==> config.mk <==
export PLATFORM = ihp-sg13g2
export DESIGN_NAME = thumb_fetch_queue
export DESIGN_NICKNAME = d
export VERILOG_FILES = /design/src/rtl/thumb_fetch_queue_pkg.sv /design/src/rtl/thumb_fetch_queue_hw_queue.sv /design/src/rtl/thumb_fetch_queue.sv
export SDC_FILE = /design/constraint.sdc
export NUM_CORES = 1
export LEC_CHECK = 0
export BUFFER_PORTS_ARGS = -buffer_cell sg13g2_buf_2
export CAP_MARGIN = 30
export CELL_PAD_IN_SITES_DETAIL_PLACEMENT = 1
export CELL_PAD_IN_SITES_GLOBAL_PLACEMENT = 2
export CORE_AREA = 30 30 211 393
export CTS_BUF_LIST = sg13g2_buf_2 sg13g2_buf_4 sg13g2_buf_8
export DETAILED_ROUTE_END_ITERATION = 10
export DIE_AREA = 0 0 241 423
export GPL_ROUTABILITY_DRIVEN = 0
export PLACE_DENSITY = 0.94
export SLEW_MARGIN = 20
export SYNTH_ARGS = -nofsm -noshare
export SYNTH_HDL_FRONTEND = slang
export SYNTH_SLANG_ARGS = --single-unit
==> constraint.sdc <==
create_clock -name clk -period 2.4 [get_ports clk]
set_clock_uncertainty 0.05 [all_clocks]
set_input_delay 0.12 -clock clk [delete_from_list [all_inputs] [get_ports clk]]
set_output_delay 0.12 -clock clk [all_outputs]
set_load 0.02 [all_outputs]
==> src/rtl/thumb_fetch_queue_pkg.sv <==
// Shared definitions for the Thumb fetch front end: T32 prefix decode and halfword move counts.
// Decode imports the same is_t32() so both sides agree on instruction length.
package thumb_fetch_queue_pkg;

    localparam logic [4:0] T32_PFX_A = 5'b11101;
    localparam logic [4:0] T32_PFX_B = 5'b11110;
    localparam logic [4:0] T32_PFX_C = 5'b11111;

    typedef enum logic [1:0] {
        HW_NONE = 2'd0,
        HW_ONE  = 2'd1,
        HW_TWO  = 2'd2
    } hw_cnt_e;

    function automatic logic is_t32(input logic [15:0] hw);
        return (hw[15:11] == T32_PFX_A) || (hw[15:11] == T32_PFX_B) ||
               (hw[15:11] == T32_PFX_C);
    endfunction

endpackage

==> src/rtl/thumb_fetch_queue_hw_queue.sv <==
// Halfword ring buffer: push 0/1/2 and pop 0/1/2 per cycle, flush clears pointers and count.
// The two oldest entries are always visible so a 32-bit instruction can be assembled combinationally.
module thumb_fetch_queue_hw_queue
    import thumb_fetch_queue_pkg::*;
#(
    parameter int DEPTH = 8
) (
    input  logic                       clk,
    input  logic                       rst_n,
    input  logic                       flush,
    input  hw_cnt_e                    push_n,
    input  logic [15:0]                push_hw0,
    input  logic [15:0]                push_hw1,
    input  hw_cnt_e                    pop_n,
    output logic [$clog2(DEPTH):0]     count,
    output logic [15:0]                hw0,
    output logic [15:0]                hw1
);

    localparam int AW = $clog2(DEPTH);
    localparam int CW = AW + 1;

    logic [15:0]   mem_q [DEPTH];
    logic [15:0]   mem_d [DEPTH];
    logic [AW-1:0] rd_q, rd_d;
    logic [AW-1:0] wr_q, wr_d;
    logic [CW-1:0] cnt_q, cnt_d;
    logic [CW:0]   cnt_sum;

    always_comb begin
        mem_d   = mem_q;
        cnt_sum = {1'b0, cnt_q} + (CW+1)'(push_n) - (CW+1)'(pop_n);
        cnt_d   = cnt_sum[CW-1:0];
        wr_d    = wr_q + AW'(push_n);
        rd_d    = rd_q + AW'(pop_n);
        if (push_n != HW_NONE) begin
            mem_d[wr_q] = push_hw0;
        end
        if (push_n == HW_TWO) begin
            mem_d[wr_q + AW'(1)] = push_hw1;
        end
        if (flush) begin
            rd_d  = '0;
            wr_d  = '0;
            cnt_d = '0;
        end
    end

    always_ff @(posedge clk or negedge rst_n) begin
        if (!rst_n) begin
            for (int i = 0; i < DEPTH; i++) begin
                mem_q[i] <= '0;
            end
            rd_q  <= '0;
            wr_q  <= '0;
            cnt_q <= '0;
        end else begin
            mem_q <= mem_d;
            rd_q  <= rd_d;
            wr_q  <= wr_d;
            cnt_q <= cnt_d;
        end
    end

    assign count = cnt_q;
    assign hw0   = mem_q[rd_q];
    assign hw1   = mem_q[rd_q + AW'(1)];

    // Credit accounting upstream must make this impossible.
    no_overflow: assert property (@(posedge clk) disable iff (!rst_n)
                                  cnt_sum <= (CW+1)'(DEPTH));

endmodule

==> src/rtl/thumb_fetch_queue.sv <==
// Decoupled Thumb/Thumb-2 fetch: credit-limited imem requests, halfword queue, 16/32-bit assembly.
// Redirects flush the queue and drop responses already in flight.
module thumb_fetch_queue
    import thumb_fetch_queue_pkg::*;
#(
    parameter int          DEPTH    = 8,
    parameter int          MAX_OUT  = 2,
    parameter logic [31:0] RESET_PC = 32'h0001_0000
) (
    input  logic        clk,
    input  logic        rst,
    output logic        imem_req_valid,
    input  logic        imem_req_ready,
    output logic [31:0] imem_req_addr,
    input  logic        imem_rsp_valid,
    input  logic [31:0] imem_rsp_data,
    input  logic        redirect_valid,
    input  logic [31:0] redirect_pc,
    output logic        instr_valid,
    input  logic        instr_ready,
    output logic [31:0] instr,
    output logic [31:0] instr_pc,
    output logic        instr_is32
);

    localparam int CW = $clog2(DEPTH) + 1;
    localparam int NW = CW + 4;

    logic [31:0]   fetch_pc_q, fetch_pc_d;
    logic [31:0]   head_pc_q, head_pc_d;
    logic [2:0]    out_q, out_d;
    logic [2:0]    disc_q, disc_d;
    logic          skip_lo_q, skip_lo_d;

    logic [CW-1:0] q_count;
    logic [15:0]   q_hw0, q_hw1;
    logic [15:0]   push_hw0, push_hw1;
    hw_cnt_e       push_n, pop_n;
    logic          flush;

    logic          hw0_is32;
    logic [NW-1:0] need;
    logic          credit_ok;
    logic          req_fire;
    logic          consume;

    thumb_fetch_queue_hw_queue #(.DEPTH(DEPTH)) u_hw_queue (
        .clk      (clk),
        .rst_n    (rst),
        .flush    (flush),
        .push_n   (push_n),
        .push_hw0 (push_hw0),
        .push_hw1 (push_hw1),
        .pop_n    (pop_n),
        .count    (q_count),
        .hw0      (q_hw0),
        .hw1      (q_hw1)
    );

    assign hw0_is32    = is_t32(q_hw0);
    assign instr_valid = hw0_is32 ? (q_count >= CW'(2)) : (q_count >= CW'(1));
    assign instr       = !instr_valid ? 32'h0 :
                         hw0_is32     ? {q_hw1, q_hw0} : {16'h0, q_hw0};
    assign instr_is32  = (q_count != '0) && hw0_is32;
    assign instr_pc    = head_pc_q;

    // Every outstanding word reserves two slots, so responses always fit.
    assign need      = NW'(q_count) + NW'({out_q, 1'b0}) + NW'(2);
    assign credit_ok = (out_q < 3'(MAX_OUT)) && (need <= NW'(DEPTH));

    assign imem_req_valid = rst && !redirect_valid && credit_ok;
    assign imem_req_addr  = fetch_pc_q;
    assign req_fire       = imem_req_valid && imem_req_ready;
    assign consume        = instr_valid && instr_ready;

    always_comb begin
        fetch_pc_d = fetch_pc_q;
        head_pc_d  = head_pc_q;
        disc_d     = disc_q;
        skip_lo_d  = skip_lo_q;
        flush      = 1'b0;
        push_n     = HW_NONE;
        pop_n      = HW_NONE;
        push_hw0   = skip_lo_q ? imem_rsp_data[31:16] : imem_rsp_data[15:0];
        push_hw1   = imem_rsp_data[31:16];
        out_d      = out_q + 3'(req_fire) - 3'(imem_rsp_valid);

        if (req_fire) begin
            fetch_pc_d = fetch_pc_q + 32'd4;
        end

        if (redirect_valid) begin
            flush      = 1'b1;
            head_pc_d  = redirect_pc & ~32'd1;
            fetch_pc_d = redirect_pc & ~32'd3;
            skip_lo_d  = redirect_pc[1];
            disc_d     = out_d;
        end else begin
            if (imem_rsp_valid) begin
                if (disc_q != '0) begin
                    disc_d = disc_q - 3'd1;
                end else begin
                    push_n    = skip_lo_q ? HW_ONE : HW_TWO;
                    skip_lo_d = 1'b0;
                end
            end
            if (consume) begin
                pop_n     = hw0_is32 ? HW_TWO : HW_ONE;
                head_pc_d = head_pc_q + (hw0_is32 ? 32'd4 : 32'd2);
            end
        end
    end

    always_ff @(posedge clk or negedge rst) begin
        if (!rst) begin
            fetch_pc_q <= RESET_PC;
            head_pc_q  <= RESET_PC;
            out_q      <= '0;
            disc_q     <= '0;
            skip_lo_q  <= 1'b0;
        end else begin
            fetch_pc_q <= fetch_pc_d;
            head_pc_q  <= head_pc_d;
            out_q      <= out_d;
            disc_q     <= disc_d;
            skip_lo_q  <= skip_lo_d;
        end
    end

endmodule
# Word-level counts from Yosys, hierarchy flattened
# Index checks and enable logic that the tools add are counted.
[word_totals]
reg_bits = 209
input_bits = 70
elab_cells = 108
[classes]
addsub = 13
n_lt_le_gt_ge = 10
eq_ne = 5
muxes = 40
bitwise = 4
n_reduce_logical = 20
[ops]
columns = ["op", "n"]
rows = [
  ["$bwmux W128", 2],
  ["$mux W128", 2],
  ["$mux W32", 6],
  ["$mux W16", 7],
  ["$bmux W16 S3", 2],
  ["$demux W16 S3", 2],
  ["$add A32 B3 Y32", 1],
  ["$add A32 B3 Y32 const B", 1],
  ["$mux W3", 6],
  ["$ge A4 B4 Y1 const B", 4],
  ["$not A3 Y4", 4],
  ["$eq A5 B5 Y1 const B", 3],
  ["$mux W2", 7],
  ["$reduce_bool A2 Y1", 5],
  ["$logic_and A1 B1 Y1", 8],
  ["$lt A4 B1 Y1 const B", 2],
  ["$add A3 B1 Y3 const B", 2],
  ["$add A3 B2 Y3", 2],
  ["$add A5 B2 Y6 const B", 1],
  ["$le A6 B4 Y1 const B", 1],
  ["$add A4 B4 Y5", 1],
  ["$mux W1", 5],
  ["$add A4 B2 Y4", 1],
  ["$ge A4 B1 Y1 const B", 1],
  ["14 further kinds", 16],
]

# Logic depth before layout (Yosys ltp)
# Gate-level depths: netlist of the first run.
[logic_depth]
word_depth = 13
ltp_mapped = 14
ltp_nobuf = 8

# Cells and area by module
# From an unflattened synthesis of the first run, not the netlist that was laid out.
[unflattened]
cells_unflattened = 1429
area_unflattened_um2 = 25402.2
[by_module_without_submodules]
columns = ["mod", "instances", "cells_per_inst", "area_each_um2", "seq_area_each_um2"]
rows = [
  ["thumb_fetch_queue_hw_queue", 1, 805, 16394.5, 6760.5],
  ["thumb_fetch_queue", 1, 624, 9007.7, 3331.2],
]

# Least setup slack after synthesis of the first run
# No wires, ideal clock.
[synth_path]
path_kind = "reg-to-reg"
start = "reg fetch_pc_q[3], in the netlist imem_req_addr[3]"
end = "reg fetch_pc_q[31], in the netlist imem_req_addr[31]"
setup_time_ns = 0.119
t_arrival_ns = 1.721
required_time_ns = 2.231
setup_slack_ns = 0.510
path_stages_with_launch = 13
path_cell_list = "dfrbpq_1 -> buf_8 -> and3_2 -> nand4_1 -> buf_4 -> or4_1 -> buf_4 -> nor4_2 -> and4_1 -> buf_8 -> and4_1 -> o21ai_1 -> a21o_1"
[synth_between]
elab_chain_len = 3
[synth_lines]
columns = ["element", "line", "rtl"]
rows = [
  ["from (decl)", "thumb_fetch_queue.sv:29", "logic [31:0] fetch_pc_q, fetch_pc_d;"],
  ["from (signal assigned)", "thumb_fetch_queue.sv:122", "fetch_pc_q <= fetch_pc_d;"],
  ["$add A32 B3 Y32", "thumb_fetch_queue.sv:89", "fetch_pc_d = fetch_pc_q + 32'd4;"],
  ["$mux W32", "thumb_fetch_queue.sv:88", "if (req_fire) begin"],
  ["$mux W32", "thumb_fetch_queue.sv:92", "if (redirect_valid) begin"],
]
# Every way passes these cells. The select of a mux whose other input is x is not followed.
# A chain may end at the register's enable or synchronous reset.

# Worst setup path after layout of the first run
[layout_path]
start = "reg u_hw_queue.rd_q[2]"
end = "out instr[1]"
[layout_between]
elab_chain_len = 9
elab_cells_between_ends = 12
cone_classes = "eq/ne: 3; mux: 6; bitwise: 1; reduce/logical: 2"
[layout_lines]
columns = ["element", "line", "rtl"]
rows = [
  ["from (decl)", "thumb_fetch_queue_hw_queue.sv:25", "logic [AW-1:0] rd_q, rd_d;"],
  ["from (signal assigned)", "thumb_fetch_queue_hw_queue.sv:59", "rd_q <= rd_d;"],
  ["$not A3 Y4 (not written as such) (*)", "thumb_fetch_queue_hw_queue.sv:66", "assign hw0 = mem_q[rd_q];"],
  ["$bmux W16 S3 (*)", "thumb_fetch_queue_hw_queue.sv:66", ""],
  ["$mux W16 (not written as such) (*) (2 in series)", "thumb_fetch_queue_hw_queue.sv:66", ""],
  ["$eq A5 B5 Y1", "thumb_fetch_queue_pkg.sv:16", "return (hw[15:11] == T32_PFX_A) || (hw[15:11] == T32_PFX_B) ||"],
  ["$logic_or A1 B1 Y1 (2 in series)", "thumb_fetch_queue_pkg.sv:16", ""],
  ["$mux W1", "thumb_fetch_queue.sv:61", "assign instr_valid = hw0_is32 ? (q_count >= CW'(2)) : (q_count >= CW'(1));"],
  ["$mux W32 (*)", "thumb_fetch_queue.sv:62", "assign instr = !instr_valid ? 32'h0 :"],
  ["to (decl)", "thumb_fetch_queue.sv:21", "output logic [31:0] instr,"],
]
# Every way passes the cells marked *; elsewhere a longest branch is shown, timed or not. The select of a mux whose other input is x is not followed.

==> key figures, run 1 <==
Routing
  – First-pass DRT Iterations: 5
  – DRT iter0 DRCs: 1260
  – Final wirelength: 82.4 mm
  – Drt wl/cell: 41.2 µm
  – Antenna Violating Nets Remaining: 0
  – Via/cell ratio: 7.55
  – Total number of vias: 15100
  – DRC errors left: 0

Floorplan
  – Cell Rows: 95
  – Die Ht: 423 µm
  – I/O pins: 169
  – Die area: 102000 µm²
  – Die width: 241 µm
  – CORE AREA: 64800 µm²
  – Tap cells: 0
  – Initial core utilization: 0.396

GRT
  – Global route overflow: 0
  – Largest net degree at the start of global routing: 9
  – Vias in the first global route: 14400
  – Initial antenna violation count: 1
  – Global Route Usage Sum: 0.105
  – First-pass GRT wire length: 119 mm

Yosys
  – Cell Area, Synth: 25700 µm²
  – Synth Register Bits: 206
  – Synth top area cells: dfrbpq_1, o21ai_1, mux4_1
  – Yosys cell types: 36
  – Yosys top cell area share: 0.393
  – Top cells by count, synth: o21ai_1, dfrbpq_1, nor2_1
  – Ys Warns: 1
  – Seq/Total Area, Yosys: 0.393
  – Avg Inst Size Synth: 14.8 µm²
  – Most area-hungry cell type in the Yosys netlist: dfrbpq_1
  – Synthesized instance count: 1736
  – Most common cell in the netlist: o21ai_1
  – Main synth FF type: dfrbpq_1

Critical path
  – Critical path class: reg2out
  – Critical Path Sink Type: output pin
  – Worst reg-to-reg setup slack: 0.18 ns
  – CP required: 2.23 ns
  – WP data arrival: 2.08 ns
  – Startpoint type of the worst setup path: flip-flop
  – Crit path max fanout: 7

Placed design
  – Placement Setup Slack: -0.0214 ns
  – Placed instance area: 27200 µm²
  – IO buf count: 164
  – Detailed Place HPWL: 66.9 mm

STA
  – Hold Vio Cnt, Final: 0
  – Slew @ Worst Pin: 0.714 ns
  – Setup-failing EPs final: 0
  – Max-slew violations: 0
  – Tcrit/Tclk final: 0.936
  – Final worst-path setup slack: 0.155 ns
  – Max Fclk: 445 MHz
  – Max-fanout violation count: 0
  – RSZ-0062 raised after global routing: false
  – Slew margin rel.: 0.715
  – Fin crit period: 2.25 ns

Layout
  – Fin nets: 2068
  – Fillers: 4653
  – Fraction of layout cells with a size suffix above 1: 0.121
  – Synthesis-to-finish area growth: 11.3%
  – Final Core Density: 0.441
  – Final instance area: 28600 µm²

Power and ir drop
  – Leakage power: 2200 nW
  – Cell area power density: 400 nW/µm²
  – Peak supply drop: 4800 µV

Hold path
  – Worst hold path class: in2reg

Flow run
  – Max Cap Viol: 0

Clock network
  – Later-pin clock latency in the skew report: 0.29 ns
  – Clock root buffer: buf_8
  – Clk slew on worst S/H paths: 0.03 ns
  – Clock sinks: 206
  – H-tree level count: 2
  – Longest Clk Path Bufs: 3
  – CTS buffer count: 31
  – TritonCTS clock tree: done

Status
  – Result of the run: complete, no violations
-- cell usage in the layout (no fill, tap or decap), types with 57 or more instances in the layout --
cell | netlist | final
inv_1 | 70 | 72
o21ai_1 | 219 | 219
dfrbpq_1 | 206 | 205
a21oi_1 | 131 | 130
buf_1 | 170 | 230
and2_1 | 57 | 57
nor2_1 | 179 | 178
a221oi_1 | 80 | 80
nand2_1 | 134 | 134
buf_2 | 35 | 185
-- per-stage QoR --
stage	total power [mW]	hold slack, ns	setup TNS, ns	std cells
after floorplan	8.04	0.167	0	1738
after global placement	9.20	0.221	0	1930
after detailed placement	9.34	0.232	-0.0657	1930
after CTS	11.3	0.00321	0	1993
after global routing	11.9	0.00718	0	2000
final	11.4	0.0268	0	2001
-- kinds of logic after synthesis --
| group | after synthesis | synth area share |
|---|---|---|
| buffers and inverters | 295 | 0.0888 |
| AO/OA/AOI/OAI | 490 | 0.195 |
| AND/OR/NAND/NOR | 605 | 0.202 |
| other | 1 | 0.000283 |
| XOR/XNOR | 53 | 0.0300 |
| multiplexers | 86 | 0.0903 |
| flip-flops | 206 | 0.393 |
-- worst max-delay path, cell delays in order (launching register included) --
cell	delay (ns)
dfrbpq_1	0.23
buf_4	0.16
mux4_1	0.25
mux2_1	0.15
o21ai_1	0.17
or4_1	0.18
a21oi_2	0.11
buf_8	0.11
buf_2	0.11
buf_4	0.12
nor2_1	0.09
buf_2	0.13
-- report_power, final --
group          total (mW)  internal (mW)  switching (mW)
Combinational        3.85           1.62            2.23
Clock                1.97           1.02           0.952
Sequential           5.61           5.25           0.366
-- layer usage --
metal | track usage | routed length, µm | vias to the layer above
Metal5 | 0 | 65 | -
Metal4 | 0.0232 | 9800 | 7
Metal3 | 0.127 | 29700 | 943
Metal2 | 0.290 | 42800 | 7369
Metal1 | - | - | 6798
-- worst paths after layout --
kind	startpoint	end	cells past startpoint
setup / recovery	u_hw_queue.rd_q[2]$_DFF_PN0_	instr[1]	11
hold / removal	redirect_pc[7]	instr_pc[7]$_DFFE_PN0P_	3
setup reg to reg	u_hw_queue.rd_q[2]$_DFF_PN0_	instr_pc[29]$_DFFE_PN0P_	12
hold reg to reg	u_hw_queue.mem_q[69]$_DFFE_PN0P_	u_hw_queue.mem_q[69]$_DFFE_PN0P_	2
max in group asynchronous	rst	imem_req_addr[31]$_DFFE_PN0P_	7
min in group asynchronous	rst	u_hw_queue.mem_q[27]$_DFFE_PN0P_	2
-- flip-flops by register name, indices dropped and copies added, names as in the netlist --
| register | count |
|---|---|
| imem_req_addr | 30 |
| instr_pc | 31 |
| disc_q | 3 |
| u_hw_queue.rd_q | 3 |
| u_hw_queue.wr_q | 3 |
| skip_lo_q | 1 |
| out_q | 3 |
| u_hw_queue.mem_q | 128 |
| u_hw_queue.count | 4 |
-- timing repair --
item / CTS / global route
setup buffers: 2 / 7
hold buffers: 26 / 0
gates resized for setup: 7 / 10
hold endpoints to repair: 43 / 0
pin swaps: 1 / 4
endpoints found under the setup margin: 31 / 24
-- layout make-up --
class,instances,area [µm²],area share
Antenna cell,1,5.44,0.000191
Clock buffer,33,778,0.0272
Clock inverter,2,10.9,0.000381
Inverter,71,388,0.0136
Multi-Input combinational cell,1234,13300,0.466
Sequential cell,206,10100,0.353
Tie cell,3,21.8,0.000762
Timing Repair Buffer,451,3960,0.139
(Power assumes the default switching activity.)
==> inputs of run 2 (changes only) <==
--- a/config.mk
+++ b/config.mk
@@ -7,7 +7,7 @@
 export LEC_CHECK = 0
 export BUFFER_PORTS_ARGS = -buffer_cell sg13g2_buf_2
 export CAP_MARGIN = 30
-export CELL_PAD_IN_SITES_DETAIL_PLACEMENT = 1
+export CELL_PAD_IN_SITES_DETAIL_PLACEMENT = 2
 export CELL_PAD_IN_SITES_GLOBAL_PLACEMENT = 2
 export CORE_AREA = 30 30 211 393
 export CTS_BUF_LIST = sg13g2_buf_2 sg13g2_buf_4 sg13g2_buf_8
==> constraint.sdc (replaced) <==
create_clock -name clk -period 2.3 [get_ports clk]
set_clock_uncertainty 0.05 [all_clocks]
set_input_delay 0.115 -clock clk [delete_from_list [all_inputs] [get_ports clk]]
set_output_delay 0.115 -clock clk [all_outputs]
set_load 0.02 [all_outputs]
==> key figures, run 2 (synthesized netlist as in run 1, its figures left out) <==
Status
  – Result of the run: complete, but fails checks
  – Failing checks: negative setup slack

Clock network
  – CTS buffer count: 31
  – Longest Clk Path Bufs: 3
  – Clk slew on worst S/H paths: 0.03 ns
  – Clock root buffer: buf_8
  – Clock sinks: 206
  – H-tree level count: 2
  – TritonCTS clock tree: done
  – Later-pin clock latency in the skew report: 0.30 ns

Critical path
  – CP max stage delay: 0.23 ns
  – Worst R2R End: instr_pc[24]$_DFFE_PN0P_
  – Crit path top cell by count: o21ai_1
  – Worst reg2reg path depth: 13
  – Critical Path Sink Type: flip-flop
  – Worst Path Buf+Inv: 5
  – Critical path class: reg2reg
  – Worst R2R Start: u_hw_queue.rd_q[1]$_DFF_PN0_
  – CP max-delay cell: dfrbpq_2
  – Startpoint type of the worst setup path: flip-flop
  – Worst path cell trace: buf_1 > buf_1 > mux2_1 > mux4_1 > o21ai_1 > nor4_2 > buf_2 > buf_4 > o21ai_1 > buf_4 > nor3_1 > xnor2_1 > o21ai_1
  – WP data arrival: 2.47 ns
  – Crit path max fanout: 8
  – CP required: 2.36 ns
  – Worst reg-to-reg setup slack: -0.11 ns
  – CP delay by family, top: buffers and inverters

Layout
  – Multi-input logic area: 13400 µm²
  – Most frequent cells in the layout: buf_1, o21ai_1, dfrbpq_1
  – Most common cell after layout, fill and taps aside: buf_1
  – Reg with most FFs: u_hw_queue.mem_q
  – Synthesis-to-finish area growth: 12.5%
  – Sequential Area: 10100 µm²
  – Fillers: 4280
  – Max reg flops: 128
  – Fin nets: 2087
  – Fraction of layout cells with a size suffix above 1: 0.135

GRT
  – Global Route Usage Sum: 0.121
  – First-pass GRT wire length: 136 mm
  – Initial antenna violation count: 0
  – Global route overflow: 0
  – Vias in the first global route: 15100
  – Largest net degree at the start of global routing: 9

Floorplan
  – I/O pins: 169
  – Cell Rows: 95
  – Die Ht: 423 µm
  – Tap cells: 0
  – CORE AREA: 64800 µm²
  – Die width: 241 µm
  – Die area: 102000 µm²
  – Initial core utilization: 0.396

STA
  – Fin crit period: 2.41 ns
  – Max-fanout violation count: 0
  – Hold Vio Cnt, Final: 0
  – Final worst-path setup slack: -0.108 ns
  – Setup TNS: -0.682 ns
  – Tcrit/Tclk final: 1.05
  – Max-slew violations: 0
  – Max Fclk: 415 MHz
  – Setup-failing EPs final: 19
  – Slew @ Worst Pin: 0.630 ns
  – Slew margin rel.: 0.749

Placed design
  – IO buf count: 164
  – Detailed Place HPWL: 72.3 mm

Routing
  – Metal3 wire length: 33.6 mm
  – First-pass DRT Iterations: 5
  – DRC errors left: 0
  – Total number of vias: 16300
  – Via/cell ratio: 8.07
  – Antenna Violating Nets Remaining: 0
  – DRT iter0 DRCs: 1916
  – Metal2 Routed Length: 52.8 mm
  – Drt wl/cell: 49.1 µm
  – Final wirelength: 99.3 mm
  – Metal4 wire len: 12.7 mm

Hold path
  – Hold EP: instr_pc[25]$_DFFE_PN0P_
  – Hold path depth: 3
  – Hold Path Origin: redirect_pc[25]
  – Worst hold path class: in2reg

Power and ir drop
  – Cell area power density: 431 nW/µm²
  – Leakage power: 2360 nW
  – Peak supply drop: 13900 µV
  – Total power: 12.5 mW

Flow run
  – Max Cap Viol: 0
## run 2: cell type report
class,count,area share
Multi-Input combinational cell,1234,0.464
Inverter,71,0.0134
Clock buffer,33,0.0270
Antenna cell,1,0.000189
Timing Repair Buffer,470,0.144
Clock inverter,2,0.000377
Tie cell,3,0.000754
Sequential cell,206,0.350
## run 2: stage by stage
stage | instance area (µm²) | hold WS [ns] | cells | worst slack (ns) | util
floorplan | 25700 | 0.162 | 1738 | 0.410 | -
global placement | 27200 | 0.222 | 1928 | 0.116 | 0.420
detailed placement | 27200 | 0.228 | 1928 | 0.0180 | 0.420
CTS | 28500 | 0.00156 | 1993 | -0.00153 | 0.440
global route | 28900 | 0.00518 | 2019 | -0.245 | 0.445
finish | 28900 | 0.0301 | 2020 | -0.108 | 0.445
## run 2: power by group
part | internal (mW) | switching [mW]
Sequential | 5.47 | 0.419
Clock | 1.06 | 1.05
Combinational | 1.78 | 2.67
Total | 8.31 | 4.14
## run 2: how the worst max path moves through the flow
stage	start	end	slack, ns	cells after the start
global route	u_hw_queue.rd_q[1]$_DFF_PN0_	instr_pc[24]$_DFFE_PN0P_	-0.25	13
floorplan	imem_req_addr[3]$_DFFE_PN0P_	imem_req_addr[31]$_DFFE_PN0P_	0.41	12
finish	u_hw_queue.rd_q[1]$_DFF_PN0_	instr_pc[24]$_DFFE_PN0P_	-0.11	13
global placement	u_hw_queue.rd_q[2]$_DFF_PN0_	instr[5]	0.12	11
CTS	u_hw_queue.rd_q[1]$_DFF_PN0_	instr[26]	-0.002	12
detailed placement	u_hw_queue.rd_q[2]$_DFF_PN0_	instr[6]	0.02	10
## run 2: timing repair
action | CTS | global route
endpoints found under the hold margin | 45 | 1
setup buffers | 2 | 25
hold buffers | 28 | 1
gates resized for setup | 11 | 38
setup endpoints to repair | 36 | 71
pin swaps | 0 | 8
## run 2: metal layers
layer,share of wire,track usage,up-vias
Metal1,-,-,6847
Metal2,0.53,0.342,8242
Metal3,0.34,0.139,1188
Metal4,0.13,0.0296,15
Metal5,0.0010,0,-
## run 2: worst min-delay path: stages
cell     delay, ns
buf_2         0.06
nand2_1       0.08
o21ai_1       0.07
==> inputs of run 3 (changes only) <==
--- a/config.mk
+++ b/config.mk
@@ -11,6 +11,7 @@
 export CELL_PAD_IN_SITES_GLOBAL_PLACEMENT = 2
 export CORE_AREA = 30 30 211 393
 export CTS_BUF_LIST = sg13g2_buf_2 sg13g2_buf_4 sg13g2_buf_8
+export CTS_CLUSTER_DIAMETER = 30
 export DETAILED_ROUTE_END_ITERATION = 10
 export DIE_AREA = 0 0 241 423
 export GPL_ROUTABILITY_DRIVEN = 0
@@ -19,3 +20,4 @@
 export SYNTH_ARGS = -nofsm -noshare
 export SYNTH_HDL_FRONTEND = slang
 export SYNTH_SLANG_ARGS = --single-unit
+export TNS_END_PERCENT = 5
==> key figures, run 3 (synthesized netlist as in run 1, its figures left out) <==
Layout
  – Reg with most FFs: u_hw_queue.mem_q
  – Most frequent cells in the layout: buf_1, o21ai_1, dfrbpq_1
  – Fraction of layout cells with a size suffix above 1: 0.159
  – Synthesis-to-finish area growth: 17.1%
  – Fillers: 4191
  – Max reg flops: 128
  – Fin nets: 2110
  – Final Core Density: 0.464
  – Most common cell after layout, fill and taps aside: buf_1

Power and ir drop
  – Cell area power density: 480 nW/µm²
  – Total power: 14.4 mW
  – Leakage power: 2320 nW
  – Peak supply drop: 8680 µV

Routing
  – Final wirelength: 105 mm
  – Drt wl/cell: 50.6 µm
  – First-pass DRT Iterations: 5
  – Via/cell ratio: 8.11
  – DRT iter0 DRCs: 1901
  – DRC errors left: 0
  – Total number of vias: 16900
  – Antenna Violating Nets Remaining: 0

STA
  – Fin crit period: 2.33 ns
  – Final worst-path setup slack: -0.0285 ns
  – Max-fanout violation count: 0
  – Setup-failing EPs final: 2
  – Tcrit/Tclk final: 1.01
  – Slew @ Worst Pin: 0.644 ns
  – Hold Vio Cnt, Final: 0
  – Max-slew violations: 0
  – RSZ-0062 raised after global routing: true
  – Max Fclk: 429 MHz
  – Slew margin rel.: 0.743

Clock network
  – Longest Clk Path Bufs: 3
  – Later-pin clock latency in the skew report: 0.32 ns
  – Clock root buffer: buf_8
  – TritonCTS clock tree: done
  – Clk slew on worst S/H paths: 0.04 ns
  – CTS buffer count: 60
  – Clock sinks: 206
  – H-tree level count: 3

Critical path
  – Startpoint type of the worst setup path: flip-flop
  – Worst path cell trace: buf_8 > mux4_1 > mux2_1 > o21ai_1 > or4_1 > a21oi_2 > buf_8 > buf_1 > buf_4 > nor4_2 > xnor2_1 > o21ai_1
  – CP max-delay cell: mux4_1
  – CP max stage delay: 0.25 ns
  – Critical Path Sink Type: flip-flop
  – Crit path max fanout: 8
  – Critical path class: reg2reg
  – WP data arrival: 2.45 ns
  – CP required: 2.42 ns

Floorplan
  – Cell Rows: 95
  – Die width: 241 µm
  – Initial core utilization: 0.396
  – Die Ht: 423 µm
  – I/O pins: 169
  – CORE AREA: 64800 µm²
  – Tap cells: 0
  – Die area: 102000 µm²

Status
  – Result of the run: complete, but fails checks
  – Failing checks: negative setup slack

GRT
  – Global Route Usage Sum: 0.131
  – Largest net degree at the start of global routing: 9
  – Global route overflow: 0
  – Vias in the first global route: 16000
  – First-pass GRT wire length: 146 mm
  – Initial antenna violation count: 0

Flow run
  – Max Cap Viol: 0

Placed design
  – IO buf count: 164
  – Detailed Place HPWL: 72.3 mm

Hold path
  – Worst hold path class: in2reg
[run 3: cell types whose count changed in the layout (fill, tap and decap cells not counted), sizes merged]
cell and delta:
dlygate4sd3 +2, buf +32, inv +29
[run 3: layout make-up]
cell class,instances,area [µm²],area share
multi-input cells,1234,13400,0.445
tie cells,3,21.8,0.000725
diodes,1,5.44,0.000181
flip-flops and latches,206,10100,0.336
clock inverters,31,307,0.0102
clock buffers,73,1720,0.0573
inverters,71,388,0.0129
repair buffers,464,4130,0.137
[run 3: per-layer routing]
| layer | part of all wire | vias to the layer above | routed length (µm) | GRT usage |
|---|---|---|---|---|
| Metal1 | - | 6944 | - | - |
| Metal2 | 0.51 | 8515 | 54000 | 0.359 |
| Metal3 | 0.33 | 1403 | 35200 | 0.148 |
| Metal4 | 0.15 | 28 | 15900 | 0.0465 |
| Metal5 | 0.0012 | - | 127 | 0 |
[run 3: path summary, 6_finish.rpt]
path,from,to,slack (ns),cells after the start
max,u_hw_queue.rd_q[1]$_DFF_PN0_,instr_pc[17]$_DFFE_PN0P_,-0.03,12
max in group asynchronous,rst,u_hw_queue.mem_q[8]$_DFFE_PN0P_,0.95,5
min in group asynchronous,rst,u_hw_queue.mem_q[25]$_DFFE_PN0P_,0.21,2
min,imem_rsp_valid,disc_q[0]$_DFFE_PN0P_,0.04,3
max reg2reg,u_hw_queue.rd_q[1]$_DFF_PN0_,instr_pc[17]$_DFFE_PN0P_,-0.03,12
min reg2reg,u_hw_queue.mem_q[68]$_DFFE_PN0P_,u_hw_queue.mem_q[68]$_DFFE_PN0P_,0.24,2
[run 3: where the power goes]
| part | switching [mW] | internal, mW | total [mW] |
|---|---|---|---|
| clock | 1.55 | 2.44 | 3.99 |
| sequential | 0.429 | 5.48 | 5.91 |
| combinational | 2.76 | 1.77 | 4.53 |
| total | 4.74 | 9.69 | 14.4 |
[run 3: metrics by stage]
| step | area, µm² | setup slack (ns) | TNS, ns | std cells | hold WS (ns) |
|---|---|---|---|---|---|
| after detailed placement | 27200 | 0.0180 | 0 | 1928 | 0.228 |
| after CTS | 29800 | -0.0312 | -0.0319 | 2066 | 0.00269 |
| after global placement | 27200 | 0.116 | 0 | 1928 | 0.222 |
| after global routing | 30000 | -0.148 | -1.85 | 2082 | 0.00718 |
| after floorplan | 25700 | 0.410 | 0 | 1738 | 0.162 |
| final | 30000 | -0.0285 | -0.0421 | 2083 | 0.0414 |
[run 3: repair_timing]
item	in CTS	in global routing
hold buffers	31	0
endpoints found under the setup margin	40	88
pin swaps	1	7
setup buffers	3	16
resized for setup	13	30
hold endpoints to repair	52	0
[run 3: critical path: cells and delay by family (launching register included)]
family | cells | cell delay [ns]
flops | 1 | 0.23
compound gates | 3 | 0.49
mux | 2 | 0.41
buf+inv | 4 | 0.52
xor+xnor | 1 | 0.13
simple gates | 2 | 0.35
